### src/rtl/controlador_disco.sv
// DMA-style block mover between the disk model and main memory (start/busy/done handshake).
// Optional CONTROLADOR_DISCO_CHECKSUM_EN adds a wrapping 32-bit sum of every word written.
module controlador_disco #(
  parameter int unsigned DISK_SIZE = 100,
  parameter int unsigned MEM_SIZE  = 256,
  parameter int unsigned CNT_W     = 16
) (
  input  logic             clk,
  input  logic             reset,
  input  logic             start,
  input  logic             dir,
  input  logic [31:0]      disk_base,
  input  logic [31:0]      mem_base,
  input  logic [CNT_W-1:0] count,
  output logic             busy,
  output logic             done,
  output logic             error,
  output logic [CNT_W-1:0] words_done,
  output logic [31:0]      disk_addr,
  output logic             disk_we,
  output logic [31:0]      disk_wdata,
  input  logic [31:0]      disk_rdata,
  output logic [31:0]      mem_addr,
  output logic             mem_we,
  output logic [31:0]      mem_wdata,
  input  logic [31:0]      mem_rdata
`ifdef CONTROLADOR_DISCO_CHECKSUM_EN
  ,
  output logic [31:0]      checksum
`endif
);

  typedef enum logic [2:0] {
    S_IDLE,
    S_CHECK,
    S_READ,
    S_WRITE,
    S_DONE
  } state_t;

  state_t           state_q, state_d;
  logic             dir_q, dir_d;
  logic [31:0]      disk_base_q, disk_base_d;
  logic [31:0]      mem_base_q, mem_base_d;
  logic [CNT_W-1:0] count_q, count_d;
  logic [CNT_W-1:0] idx_q, idx_d;
  logic [CNT_W-1:0] words_done_q, words_done_d;
  logic             error_q, error_d;
  logic             hold_q, hold_d;
  logic [31:0]      disk_addr_q, disk_addr_d;
  logic [31:0]      mem_addr_q, mem_addr_d;
  logic [32:0]      disk_end, mem_end;
  logic             range_bad;
  logic [CNT_W-1:0] idx_next;
`ifdef CONTROLADOR_DISCO_CHECKSUM_EN
  logic [31:0]      checksum_q, checksum_d;
  logic [31:0]      src_rdata;
`endif

  always_ff @(posedge clk or posedge reset) begin
    if (reset) begin
      state_q      <= S_IDLE;
      dir_q        <= 1'b0;
      disk_base_q  <= '0;
      mem_base_q   <= '0;
      count_q      <= '0;
      idx_q        <= '0;
      words_done_q <= '0;
      error_q      <= 1'b0;
      hold_q       <= 1'b0;
      disk_addr_q  <= '0;
      mem_addr_q   <= '0;
`ifdef CONTROLADOR_DISCO_CHECKSUM_EN
      checksum_q   <= '0;
`endif
    end else begin
      state_q      <= state_d;
      dir_q        <= dir_d;
      disk_base_q  <= disk_base_d;
      mem_base_q   <= mem_base_d;
      count_q      <= count_d;
      idx_q        <= idx_d;
      words_done_q <= words_done_d;
      error_q      <= error_d;
      hold_q       <= hold_d;
      disk_addr_q  <= disk_addr_d;
      mem_addr_q   <= mem_addr_d;
`ifdef CONTROLADOR_DISCO_CHECKSUM_EN
      checksum_q   <= checksum_d;
`endif
    end
  end

  always_comb begin
    state_d      = state_q;
    dir_d        = dir_q;
    disk_base_d  = disk_base_q;
    mem_base_d   = mem_base_q;
    count_d      = count_q;
    idx_d        = idx_q;
    words_done_d = words_done_q;
    error_d      = error_q;
    hold_d       = hold_q;
    disk_addr_d  = disk_addr_q;
    mem_addr_d   = mem_addr_q;
    disk_end     = {1'b0, disk_base_q} + 33'(count_q);
    mem_end      = {1'b0, mem_base_q} + 33'(count_q);
    range_bad    = (disk_end > 33'(DISK_SIZE)) || (mem_end > 33'(MEM_SIZE));
    idx_next     = idx_q + 1'b1;
`ifdef CONTROLADOR_DISCO_CHECKSUM_EN
    checksum_d   = checksum_q;
    src_rdata    = dir_q ? mem_rdata : disk_rdata;
`endif

    case (state_q)
      S_IDLE: begin
        if (start) begin
          dir_d        = dir;
          disk_base_d  = disk_base;
          mem_base_d   = mem_base;
          count_d      = count;
          words_done_d = '0;
          error_d      = 1'b0;
          hold_d       = 1'b0;
`ifdef CONTROLADOR_DISCO_CHECKSUM_EN
          checksum_d   = '0;
`endif
          state_d      = S_CHECK;
        end
      end
      S_CHECK: begin
        // Empty or rejected commands spend a second CHECK cycle so done follows the second edge after start.
        if ((count_q == '0) || range_bad) begin
          error_d = (count_q != '0);
          if (hold_q) state_d = S_DONE;
          else        hold_d  = 1'b1;
        end else begin
          idx_d       = '0;
          disk_addr_d = disk_base_q;
          mem_addr_d  = mem_base_q;
          state_d     = S_READ;
        end
      end
      S_READ: begin
        state_d = S_WRITE;
      end
      S_WRITE: begin
        words_done_d = words_done_q + 1'b1;
`ifdef CONTROLADOR_DISCO_CHECKSUM_EN
        checksum_d   = checksum_q + src_rdata;
`endif
        if (idx_q == count_q - 1'b1) begin
          state_d = S_DONE;
        end else begin
          idx_d       = idx_next;
          disk_addr_d = disk_base_q + 32'(idx_next);
          mem_addr_d  = mem_base_q + 32'(idx_next);
          state_d     = S_READ;
        end
      end
      S_DONE: begin
        state_d = S_IDLE;
      end
      default: begin
        state_d = S_IDLE;
      end
    endcase
  end

  always_comb begin
    busy       = (state_q == S_CHECK) || (state_q == S_READ) || (state_q == S_WRITE);
    done       = (state_q == S_DONE);
    disk_we    = (state_q == S_WRITE) && dir_q;
    mem_we     = (state_q == S_WRITE) && !dir_q;
    disk_wdata = disk_we ? mem_rdata : '0;
    mem_wdata  = mem_we ? disk_rdata : '0;
  end

  assign error      = error_q;
  assign words_done = words_done_q;
  assign disk_addr  = disk_addr_q;
  assign mem_addr   = mem_addr_q;
`ifdef CONTROLADOR_DISCO_CHECKSUM_EN
  assign checksum   = checksum_q;
`endif

endmodule
### config.mk
export PLATFORM = ihp-sg13g2
export DESIGN_NAME = controlador_disco
export DESIGN_NICKNAME = d
export VERILOG_FILES = /design/src/rtl/controlador_disco.sv
export SDC_FILE = /design/constraint.sdc
export NUM_CORES = 1
export LEC_CHECK = 0
export BUFFER_PORTS_ARGS = -buffer_cell sg13g2_buf_1
export CAP_MARGIN = 25
export CORE_MARGIN = 25
export CORE_UTILIZATION = 59
export DETAILED_ROUTE_END_ITERATION = 8
export HOLD_SLACK_MARGIN = 0.03
export PLACE_DENSITY_LB_ADDON = 0.3
export RECOVER_POWER = 50
export REMOVE_ABC_BUFFERS = 1
export SYNTH_ARGS = -nofsm -noshare
export SYNTH_HDL_FRONTEND = slang
export SYNTH_SLANG_ARGS = --single-unit
### constraint.sdc
create_clock -name clk -period 4 [get_ports clk]
set_clock_uncertainty 0.15 [all_clocks]
set_input_delay 0.2 -clock clk [delete_from_list [all_inputs] [get_ports clk]]
set_output_delay 0.2 -clock clk [all_outputs]
set_load 0.03 [all_outputs]
==> results.json, run 1 <==
{
  "netlist_instances": 1945,
  "cts_resized": 0,
  "crit_required_ns": 4.06,
  "drc": 0,
  "grt-busiest-layer": "Metal2",
  "final-setup-viol-count": 0,
  "metal2_usage": 0.3003,
  "antenna_left": 0,
  "ys.flop_type": "dfrbpq_1",
  "grt_pass1_wl_um": 101200,
  "clk_latency_ns": 0.37,
  "slew_headroom": 0.6970,
  "cts_root_buffer": "buf_8",
  "start_kind": "register",
  "globalRouteOverflowTotal": 0,
  "vdd_ir_drop_max_v": 0.005320,
  "fin_tns_setup_ns": 0,
  "synth.distinct_cells": 40,
  "hold_slack_ns": 0.07005,
  "syn2layout_area_growth_pct": 12.71,
  "p_per_area_nw_per_um2": 299.1,
  "start_util": 0.6023,
  "drive_gt1_frac": 0.04346,
  "metal4_wirelength_um": 3985,
  "fmax_ghz": 0.2638,
  "clkTransAtPathRegs_ns": 0.03,
  "wl_metal3_um": 30590,
  "route.vias.total": 15100,
  "grt_pass1_vias": 14400,
  "yosysMostFrequentCell": "o21ai_1",
  "leakage_uw": 1.100,
  "slew_violations": 0,
  "nets": 2441,
  "hold_violations": 0,
  "period_share": 0.9478,
  "holdCritPathClass": "primary input to async pin",
  "path_max_fanout": 8,
  "metal4_usage": 0.002354,
  "grt_util_metal3": 0.1970,
  "tap_cells": 0,
  "wl_per_cell_um": 29.37,
  "die_y_um": 265.3,
  "numCtsBuffers": 49,
  "cts_buffer_depth": 3,
  "wirelength_um": 67570,
  "synth_area_um2": 27360,
  "synth.avg_cell_area_um2": 14.06,
  "wl_metal2_um": 32840,
  "antenna_found_initial": 0,
  "first_iter_violations": 1000,
  "clock_sinks": 182,
  "die_area_um2": 70400,
  "synth_area_leader_cell": "dfrbpq_1",
  "nFillCells": 2239,
  "antennaDiodeCount": 0,
  "grt_max_degree": 17,
  "hpwl_um": 53300,
  "dr.pass1.iters": 5,
  "die_x_um": 265.3,
  "design.core.area_um2": 45420,
  "grt_usage": 0.1223,
  "drv_fanout": 1,
  "synth_top_area_frac": 0.3259,
  "status": "finished, violations left",
  "violations": "fanout limit",
  "cts_tree": "done",
  "num_io_pins": 297,
  "num_rows": 56,
  "period_needed_ns": 3.791,
  "viasPerCell": 6.563,
  "yosysSeqAreaShare": 0.3259,
  "drv_cap": 0,
  "gp_congestion": 0.6374,
  "synth_top_cells_by_count": "206 x o21ai_1, 186 x nand2_1, 182 x dfrbpq_1",
  "htree_levels": 5,
  "critical_path_arrival_ns": 3.85,
  "tightest_slew_ns": 0.7598,
  "crit_type": "register to register",
  "portBuffers": 296,
  "ys_seq_elements": 182,
  "synth_area_leaders": "dfrbpq_1 33%, mux2_1 7.6%, o21ai_1 6.8%, xnor2_1 5.4%, nand2_1 4.9%",
  "ys_warn_count": 1,
  "setup.worst_path.end_class": "register"
}
-- worst paths after layout --
| path | to | slack [ns] | depth (start not counted) | start |
|---|---|---|---|---|
| hold reg to reg | disk_addr[13] | 0.13 | 2 | disk_addr[13] |
| setup / recovery | mem_addr[19] | 0.21 | 17 | mem_base_q[19] |
| setup reg to reg | mem_addr[19] | 0.21 | 17 | mem_base_q[19] |
| hold / removal | count_q[5] | 0.07 | 2 | reset |
| min in group clk | disk_addr[13] | 0.13 | 2 | disk_addr[13] |
| max in group asynchronous | hold_q | 2.62 | 6 | reset |
-- critical path, cell delays in order, from the launching register on --
cell and delay, ns:
dfrbpq_1 0.27, nand4_1 0.13, buf_2 0.11, nor4_2 0.19
nand4_1 0.35, and2_1 0.19, or4_1 0.22, nor4_1 0.15
nand4_1 0.17, nor4_1 0.18, nand4_1 0.15, or4_1 0.35
and2_1 0.19, buf_8 0.12, buf_1 0.19, buf_1 0.16
buf_1 0.15, o21ai_1 0.19
-- cells by family (layout without fill, tap and decap cells) --
kind of cell	count (synthesis)	count (layout)	synth area share
mux	115	115	0.07628
flops	182	182	0.3259
xor+xnor	139	139	0.07376
simple gates	782	782	0.2598
buf+inv	326	682	0.1187
compound gates	401	401	0.1455
-- stage by stage --
stage / cells / utilization / total power (uW) / area [um^2] / setup slack (ns)
floorplan: 1691 / - / 6358 / 24510 / 0.1228
global placement: 2153 / 0.6139 / 7137 / 27880 / 0.3132
detailed placement: 2154 / 0.6141 / 7234 / 27890 / 0.04150
CTS: 2295 / 0.6779 / 9113 / 30790 / 0.006233
global route: 2301 / 0.6789 / 9695 / 30830 / -0.002908
finish: 2301 / 0.6789 / 9224 / 30830 / 0.2087
-- per-layer routing --
layer,share of wire,vias up
Metal1,-,7417
Metal2,0.49,6989
Metal3,0.45,670
Metal4,0.059,26
Metal5,0.0022,-
-- placed cells by master, fill, tap and decap left out, types with 24 or more instances in the layout --
cell,Yosys,final
nand4_1,32,32
mux2_1,115,115
nand2b_1,24,24
nor2_1,158,158
nand2_1,186,186
a22oi_1,38,38
nor4_1,33,33
and2_1,105,105
nand3_1,57,57
dlygate4sd3_1,0,82
a221oi_1,25,25
xnor2_1,102,102
a21oi_1,97,97
xor2_1,37,37
inv_1,69,79
buf_1,128,462
a21o_1,29,29
buf_8,20,34
nor3_1,49,49
dfrbpq_1,182,182
o21ai_1,206,206
-- state kept, by name, summed over array words and instances, names as in the netlist, 3 cells and up --
name,flops
count_q,16
idx_q,16
mem_base_q,32
disk_addr,32
disk_base_q,32
state_q,3
words_done,16
mem_addr,32
-- layout make-up --
class	count	area, um^2	area share
repair buffers	551	4770	0.1547
clock inverters	10	54.43	0.001765
clock buffers	49	1504	0.04878
inverters	72	397.4	0.01289
multi-input cells	1437	15190	0.4927
flip-flops and latches	182	8916	0.2892
-- report_power, final --
| group | internal [uW] | switching [uW] |
|---|---|---|
| Clock | 1190 | 614 |
| Sequential | 3050 | 510 |
| Combinational | 1620 | 2220 |
| Total | 5870 | 3350 |
-- what timing repair did --
| action | in CTS | in global routing |
|---|---|---|
| setup endpoints to repair | 1 | 58 |
| pin swaps | 1 | 3 |
| hold endpoints to repair | 82 | 0 |
| setup buffers | 0 | 6 |
| hold buffers | 82 | 0 |
| gates cloned | 0 | 0 |
No activity file was read; power rests on OpenSTA's default activity.
==> run 2, diff against run 1 <==
--- a/config.mk
+++ b/config.mk
@@ -9,6 +9,7 @@
 export CAP_MARGIN = 25
 export CORE_MARGIN = 25
 export CORE_UTILIZATION = 59
+export CTS_BUF_LIST = sg13g2_buf_8
 export DETAILED_ROUTE_END_ITERATION = 8
 export HOLD_SLACK_MARGIN = 0.03
 export PLACE_DENSITY_LB_ADDON = 0.3
==> run 2 against run 1 <==
The flow still finishes with violations (fanout limit). Final cell count is essentially flat. Worst setup slack improved by 0.047 ns. Utilization shrank 0.80 points. Die area is the same. Sequential share of layout area up 0.34 points. Non-clock buffer count shrank 2. Largest power group unchanged. Highest routed layer unchanged.
==> results.json, run 2 (synthesized netlist as in run 1, its figures left out) <==
{
  "total_power_uw": 8867,
  "cts_resized": 0,
  "die_y_um": 265.3,
  "clkTransAtPathRegs_ns": 0.03,
  "p_seq_frac": 0.402,
  "crit_required_ns": 4.01,
  "htree_levels": 5,
  "period_share": 0.9361,
  "dp_cells": 2154,
  "final_cells": 2299,
  "drv_fanout": 1,
  "design_area_um2": 30470,
  "num_rows": 56,
  "vdd_ir_drop_max_v": 0.005341,
  "setup.worst_path.end_class": "register",
  "drive_gt1_frac": 0.04350,
  "crit_type": "register to register",
  "clockPowerShare": 0.166,
  "cts_root_buffer": "buf_8",
  "switching_share": 0.3706,
  "die_x_um": 265.3,
  "nets": 2439,
  "viasPerCell": 6.538,
  "most-common-layout-cells": "460 x buf_1, 206 x o21ai_1, 186 x nand2_1, 182 x dfrbpq_1, 158 x nor2_1",
  "gp_congestion": 0.6374,
  "power_switching_uw": 3286,
  "grt_setup_unrepaired": "false",
  "route.vias.total": 15030,
  "critical_path_arrival_ns": 3.76,
  "fmax_ghz": 0.2671,
  "violations": "fanout limit",
  "wirelength_um": 67160,
  "hold_violations": 0,
  "antenna_found_initial": 0,
  "num_io_pins": 297,
  "status": "finished, violations left",
  "antennaDiodeCount": 0,
  "die_area_um2": 70400,
  "grt_pass1_wl_um": 100900,
  "path_max_fanout": 8,
  "design.core.area_um2": 45420,
  "wl_per_cell_um": 29.21,
  "multiInputGateArea_um2": 15190,
  "cts_tree": "done",
  "tightest_slew_ns": 0.7470,
  "globalRouteOverflowTotal": 0,
  "first_iter_violations": 1061,
  "start_util": 0.6023,
  "holdCritPathClass": "primary input to async pin",
  "hpwl_um": 53300,
  "seqCellArea_um2": 8916,
  "cts_buffer_depth": 3,
  "postPlaceCellArea_um2": 27890,
  "combPwrFrac": 0.432,
  "grt_pass1_vias": 14390,
  "tap_cells": 0,
  "portBuffers": 296,
  "drc": 0,
  "nFillCells": 2271,
  "grt_usage": 0.1218,
  "antenna_left": 0,
  "clk_latency_ns": 0.31,
  "period_needed_ns": 3.745,
  "grt_max_degree": 17,
  "drv_cap": 0,
  "slew_headroom": 0.7021,
  "leakage_uw": 1.112,
  "dr.pass1.iters": 5,
  "start_kind": "register",
  "fin_tns_setup_ns": 0,
  "final-setup-viol-count": 0,
  "p_per_area_nw_per_um2": 291.0,
  "layout.cells.most_common": "buf_1",
  "numCtsBuffers": 49,
  "slew_violations": 0,
  "syn2layout_area_growth_pct": 11.39,
  "p_int_uw": 5580,
  "clock_sinks": 182
}
run 2: power by group through the flow:
stage	sequential (uW)	clock, uW	combinational, uW
after floorplan	3560	0	2790
after global routing	3620	1550	4170
final	3570	1470	3830
after global placement	3550	0	3580
after detailed placement	3570	0	3660
after CTS	3560	1470	3730
run 2: path summary, 6_finish.rpt:
kind | cells past startpoint | slack (ns) | start | end
worst min-delay path | 2 | 0.13 | reset | count_q[5]
min in group clk | 2 | 0.13 | disk_addr[13] | disk_addr[13]
worst max register to register | 19 | 0.26 | disk_base_q[2] | mem_addr[19]
worst min register to register | 2 | 0.13 | disk_addr[13] | disk_addr[13]
max in group asynchronous | 6 | 2.58 | reset | hold_q
worst max-delay path | 19 | 0.26 | disk_base_q[2] | mem_addr[19]
run 2: critical path, cell delays in order, from the launching register on:
cell,delay [ns]
dfrbpq_1,0.21
buf_1,0.18
and2_1,0.16
or2_1,0.08
a221oi_1,0.07
or4_1,0.29
a21oi_2,0.15
o21ai_1,0.11
a22oi_1,0.23
buf_1,0.18
mux2_1,0.18
o21ai_1,0.13
nand4_1,0.14
or4_1,0.33
and2_1,0.19
buf_8,0.11
buf_1,0.20
buf_1,0.16
buf_1,0.17
o21ai_1,0.16
run 2: layout make-up:
type	instances	area share
multi-input combinational	1437	0.4986
clock inverter	10	0.001786
sequential	182	0.2926
timing repair buffer	549	0.1561
clock buffer	49	0.03793
inverter	72	0.01304
run 2: timing repair:
action                                 CTS  global route
setup endpoints to repair                0            62
hold buffers                            82             0
setup buffers                            0             4
endpoints found under the hold margin   82             0
run 2: stage by stage:
stage,setup WS [ns],utilization,hold WS [ns]
after floorplan,0.1228,-,0.1407
after global placement,0.3132,0.6139,0.1214
after detailed placement,0.04150,0.6141,0.1246
after CTS,0.01961,0.6702,0.1279
after global routing,0.008364,0.6709,0.1258
final,0.2554,0.6709,0.1280
run 2: metal layers:
metal / routed length [um] / global-route usage / vias to the layer above / part of all wire
Metal1: - / - / 7410 / -
Metal4: 4164 / 0.003531 / 14 / 0.062
Metal2: 32300 / 0.2964 / 6917 / 0.48
Metal5: 70 / 0 / - / 0.0010
Metal3: 30620 / 0.1972 / 691 / 0.46
==> run 3, diff against run 2 <==
--- a/config.mk
+++ b/config.mk
@@ -8,7 +8,7 @@
 export BUFFER_PORTS_ARGS = -buffer_cell sg13g2_buf_1
 export CAP_MARGIN = 25
 export CORE_MARGIN = 25
-export CORE_UTILIZATION = 59
+export CORE_UTILIZATION = 60
 export CTS_BUF_LIST = sg13g2_buf_8
 export DETAILED_ROUTE_END_ITERATION = 8
 export HOLD_SLACK_MARGIN = 0.03
==> constraint.sdc (replaced) <==
create_clock -name clk -period 4.8 [get_ports clk]
set_clock_uncertainty 0.15 [all_clocks]
set_input_delay 0.24 -clock clk [delete_from_list [all_inputs] [get_ports clk]]
set_output_delay 0.24 -clock clk [all_outputs]
set_load 0.03 [all_outputs]
==> run 3 against run 2 <==
The flow still finishes with violations (fanout limit). Design area shrank 0.33%. Combinational power shrank 17%. Worst setup slack gained 0.64 ns. Highest routed layer unchanged.
==> results.json, run 3 (synthesized netlist as in run 1, its figures left out) <==
{
  "status": "finished, violations left",
  "violations": "fanout limit",
  "rr_endpoint": "mem_addr[31]",
  "htree_levels": 5,
  "first_iter_violations": 916,
  "nFillCells": 2232,
  "crit_type": "register to register",
  "reg2regPathDepth": 18,
  "fin_tns_setup_ns": 0,
  "path_max_fanout": 8,
  "tap_cells": 0,
  "postPlaceCellArea_um2": 27820,
  "reg2reg_slack_ns": 0.90,
  "clkTransAtPathRegs_ns": 0.03,
  "cts_tree": "done",
  "critical_path_arrival_ns": 3.92,
  "fmax_ghz": 0.2563,
  "timing.rr.start": "idx_q[0]",
  "design_area_um2": 30370,
  "drc": 0,
  "crit_family": "compound AO/OA/AOI/OAI gates",
  "cts_root_buffer": "buf_8",
  "drv_cap": 0,
  "path_cells": "buf_1, buf_1, o21ai_1, a221oi_1, o21ai_1, a22oi_1, a221oi_1, nor4_2, a22oi_1, nor4_2, nor3_2, nor4_2, a221oi_1, buf_1, buf_1, nor4_2, xnor2_1, o21ai_1",
  "route.vias.total": 14860,
  "slew_headroom": 0.8158,
  "antenna_left": 0,
  "num_io_pins": 297,
  "crit_required_ns": 4.82,
  "grt_setup_unrepaired": "false",
  "switching_share": 0.3691,
  "globalRouteOverflowTotal": 0,
  "final-setup-viol-count": 0,
  "leakage_uw": 1.096,
  "metal4_wirelength_um": 3240,
  "drv_fanout": 1,
  "clk_latency_ns": 0.31,
  "die_area_um2": 69450,
  "period_needed_ns": 3.901,
  "die_x_um": 263.5,
  "hold_violations": 0,
  "p_seq_frac": 0.402,
  "path_buf_inv": 4,
  "clockPowerShare": 0.166,
  "nets": 2429,
  "grt_usage": 0.1223,
  "wirelength_um": 66390,
  "antennaDiodeCount": 0,
  "portBuffers": 296,
  "grt_pass1_vias": 14590,
  "gp_congestion": 0.6482,
  "setup.worst_path.end_class": "register",
  "slowest_delay_ns": 0.35,
  "wl_per_cell_um": 29.00,
  "most-common-layout-cells": "457 x buf_1, 206 x o21ai_1, 186 x nand2_1, 182 x dfrbpq_1, 158 x nor2_1",
  "viasPerCell": 6.493,
  "holdCritPathClass": "primary input to async pin",
  "vdd_ir_drop_max_v": 0.008078,
  "critPathSlowestCell": "a22oi_1",
  "cts_buffer_depth": 3,
  "clock_sinks": 182,
  "grt_pass1_wl_um": 100600,
  "start_kind": "register",
  "design.core.area_um2": 45010,
  "wl_metal2_um": 31300,
  "hpwl_um": 52420,
  "p_per_area_nw_per_um2": 242.5,
  "tightest_slew_ns": 0.4620,
  "antenna_found_initial": 0,
  "combPwrFrac": 0.432,
  "power_switching_uw": 2719,
  "numCtsBuffers": 49,
  "dr.pass1.iters": 5,
  "num_rows": 56,
  "drive_gt1_frac": 0.04063,
  "start_util": 0.6077,
  "wl_metal3_um": 31760,
  "die_y_um": 263.5,
  "p_int_uw": 4647,
  "grt_max_degree": 17,
  "syn2layout_area_growth_pct": 11.02,
  "layout.cells.most_common": "buf_1",
  "period_share": 0.8128,
  "slew_violations": 0
}
[run 3: cell count changes in the layout (fill, tap and decap cells not counted), sizes merged]
cell and delta:
buf -10
[run 3: per-layer routing]
metal / vias up / global-route usage / part of all wire
Metal3: 556 / 0.2052 / 0.48
Metal2: 6911 / 0.2866 / 0.47
Metal5: - / 0 / 0.0012
Metal1: 7380 / - / -
Metal4: 15 / 0.005811 / 0.049
[run 3: layout make-up]
cell class,instances,area [um^2],share of cell area
clock buffer,49,1156,0.03805
clock inverter,10,54.43,0.001792
multi-input combinational,1437,15190,0.5002
inverter,72,397.4,0.01308
sequential,182,8916,0.2936
timing repair buffer,539,4656,0.1533
[run 3: worst max path at each step]
stage | from | slack [ns] | end | cells after the start
5_1_grt | idx_q[0] | 0.58 | mem_addr[31] | 18
3_3_place_gp | mem_base_q[19] | 1.16 | mem_addr[7] | 16
3_5_place_dp | idx_q[0] | 1.07 | mem_addr[31] | 18
2_1_floorplan | state_q[1] | 0.92 | words_done[2] | 5
4_1_cts | idx_q[0] | 1.02 | mem_addr[31] | 18
6_report | idx_q[0] | 0.90 | mem_addr[31] | 18
[run 3: power groups by stage]
stage,sequential (uW),combinational [uW],clock (uW)
6_report,2960,3180,1220
2_1_floorplan,2970,2330,0
5_1_grt,3010,3470,1290
3_3_place_gp,2960,2980,0
4_1_cts,2950,3110,1230
3_5_place_dp,2960,3050,0
[run 3: timing repair]
item                                   CTS  global route
resized for setup                        0             0
setup buffers                            0             0
hold buffers                            82             0
endpoints found under the hold margin   82             0
[run 3: per-stage QoR]
step	instances	utilization	setup WS [ns]	power [uW]	hold WS [ns]
after floorplan	1691	-	0.9228	5298	0.1407
after global placement	2148	0.6181	1.155	5938	0.1202
after detailed placement	2148	0.6181	1.074	6012	0.1251
after CTS	2289	0.6748	1.016	7286	0.07226
after global routing	2289	0.6747	0.5834	7765	0.07493
final	2289	0.6747	0.8987	7366	0.09439
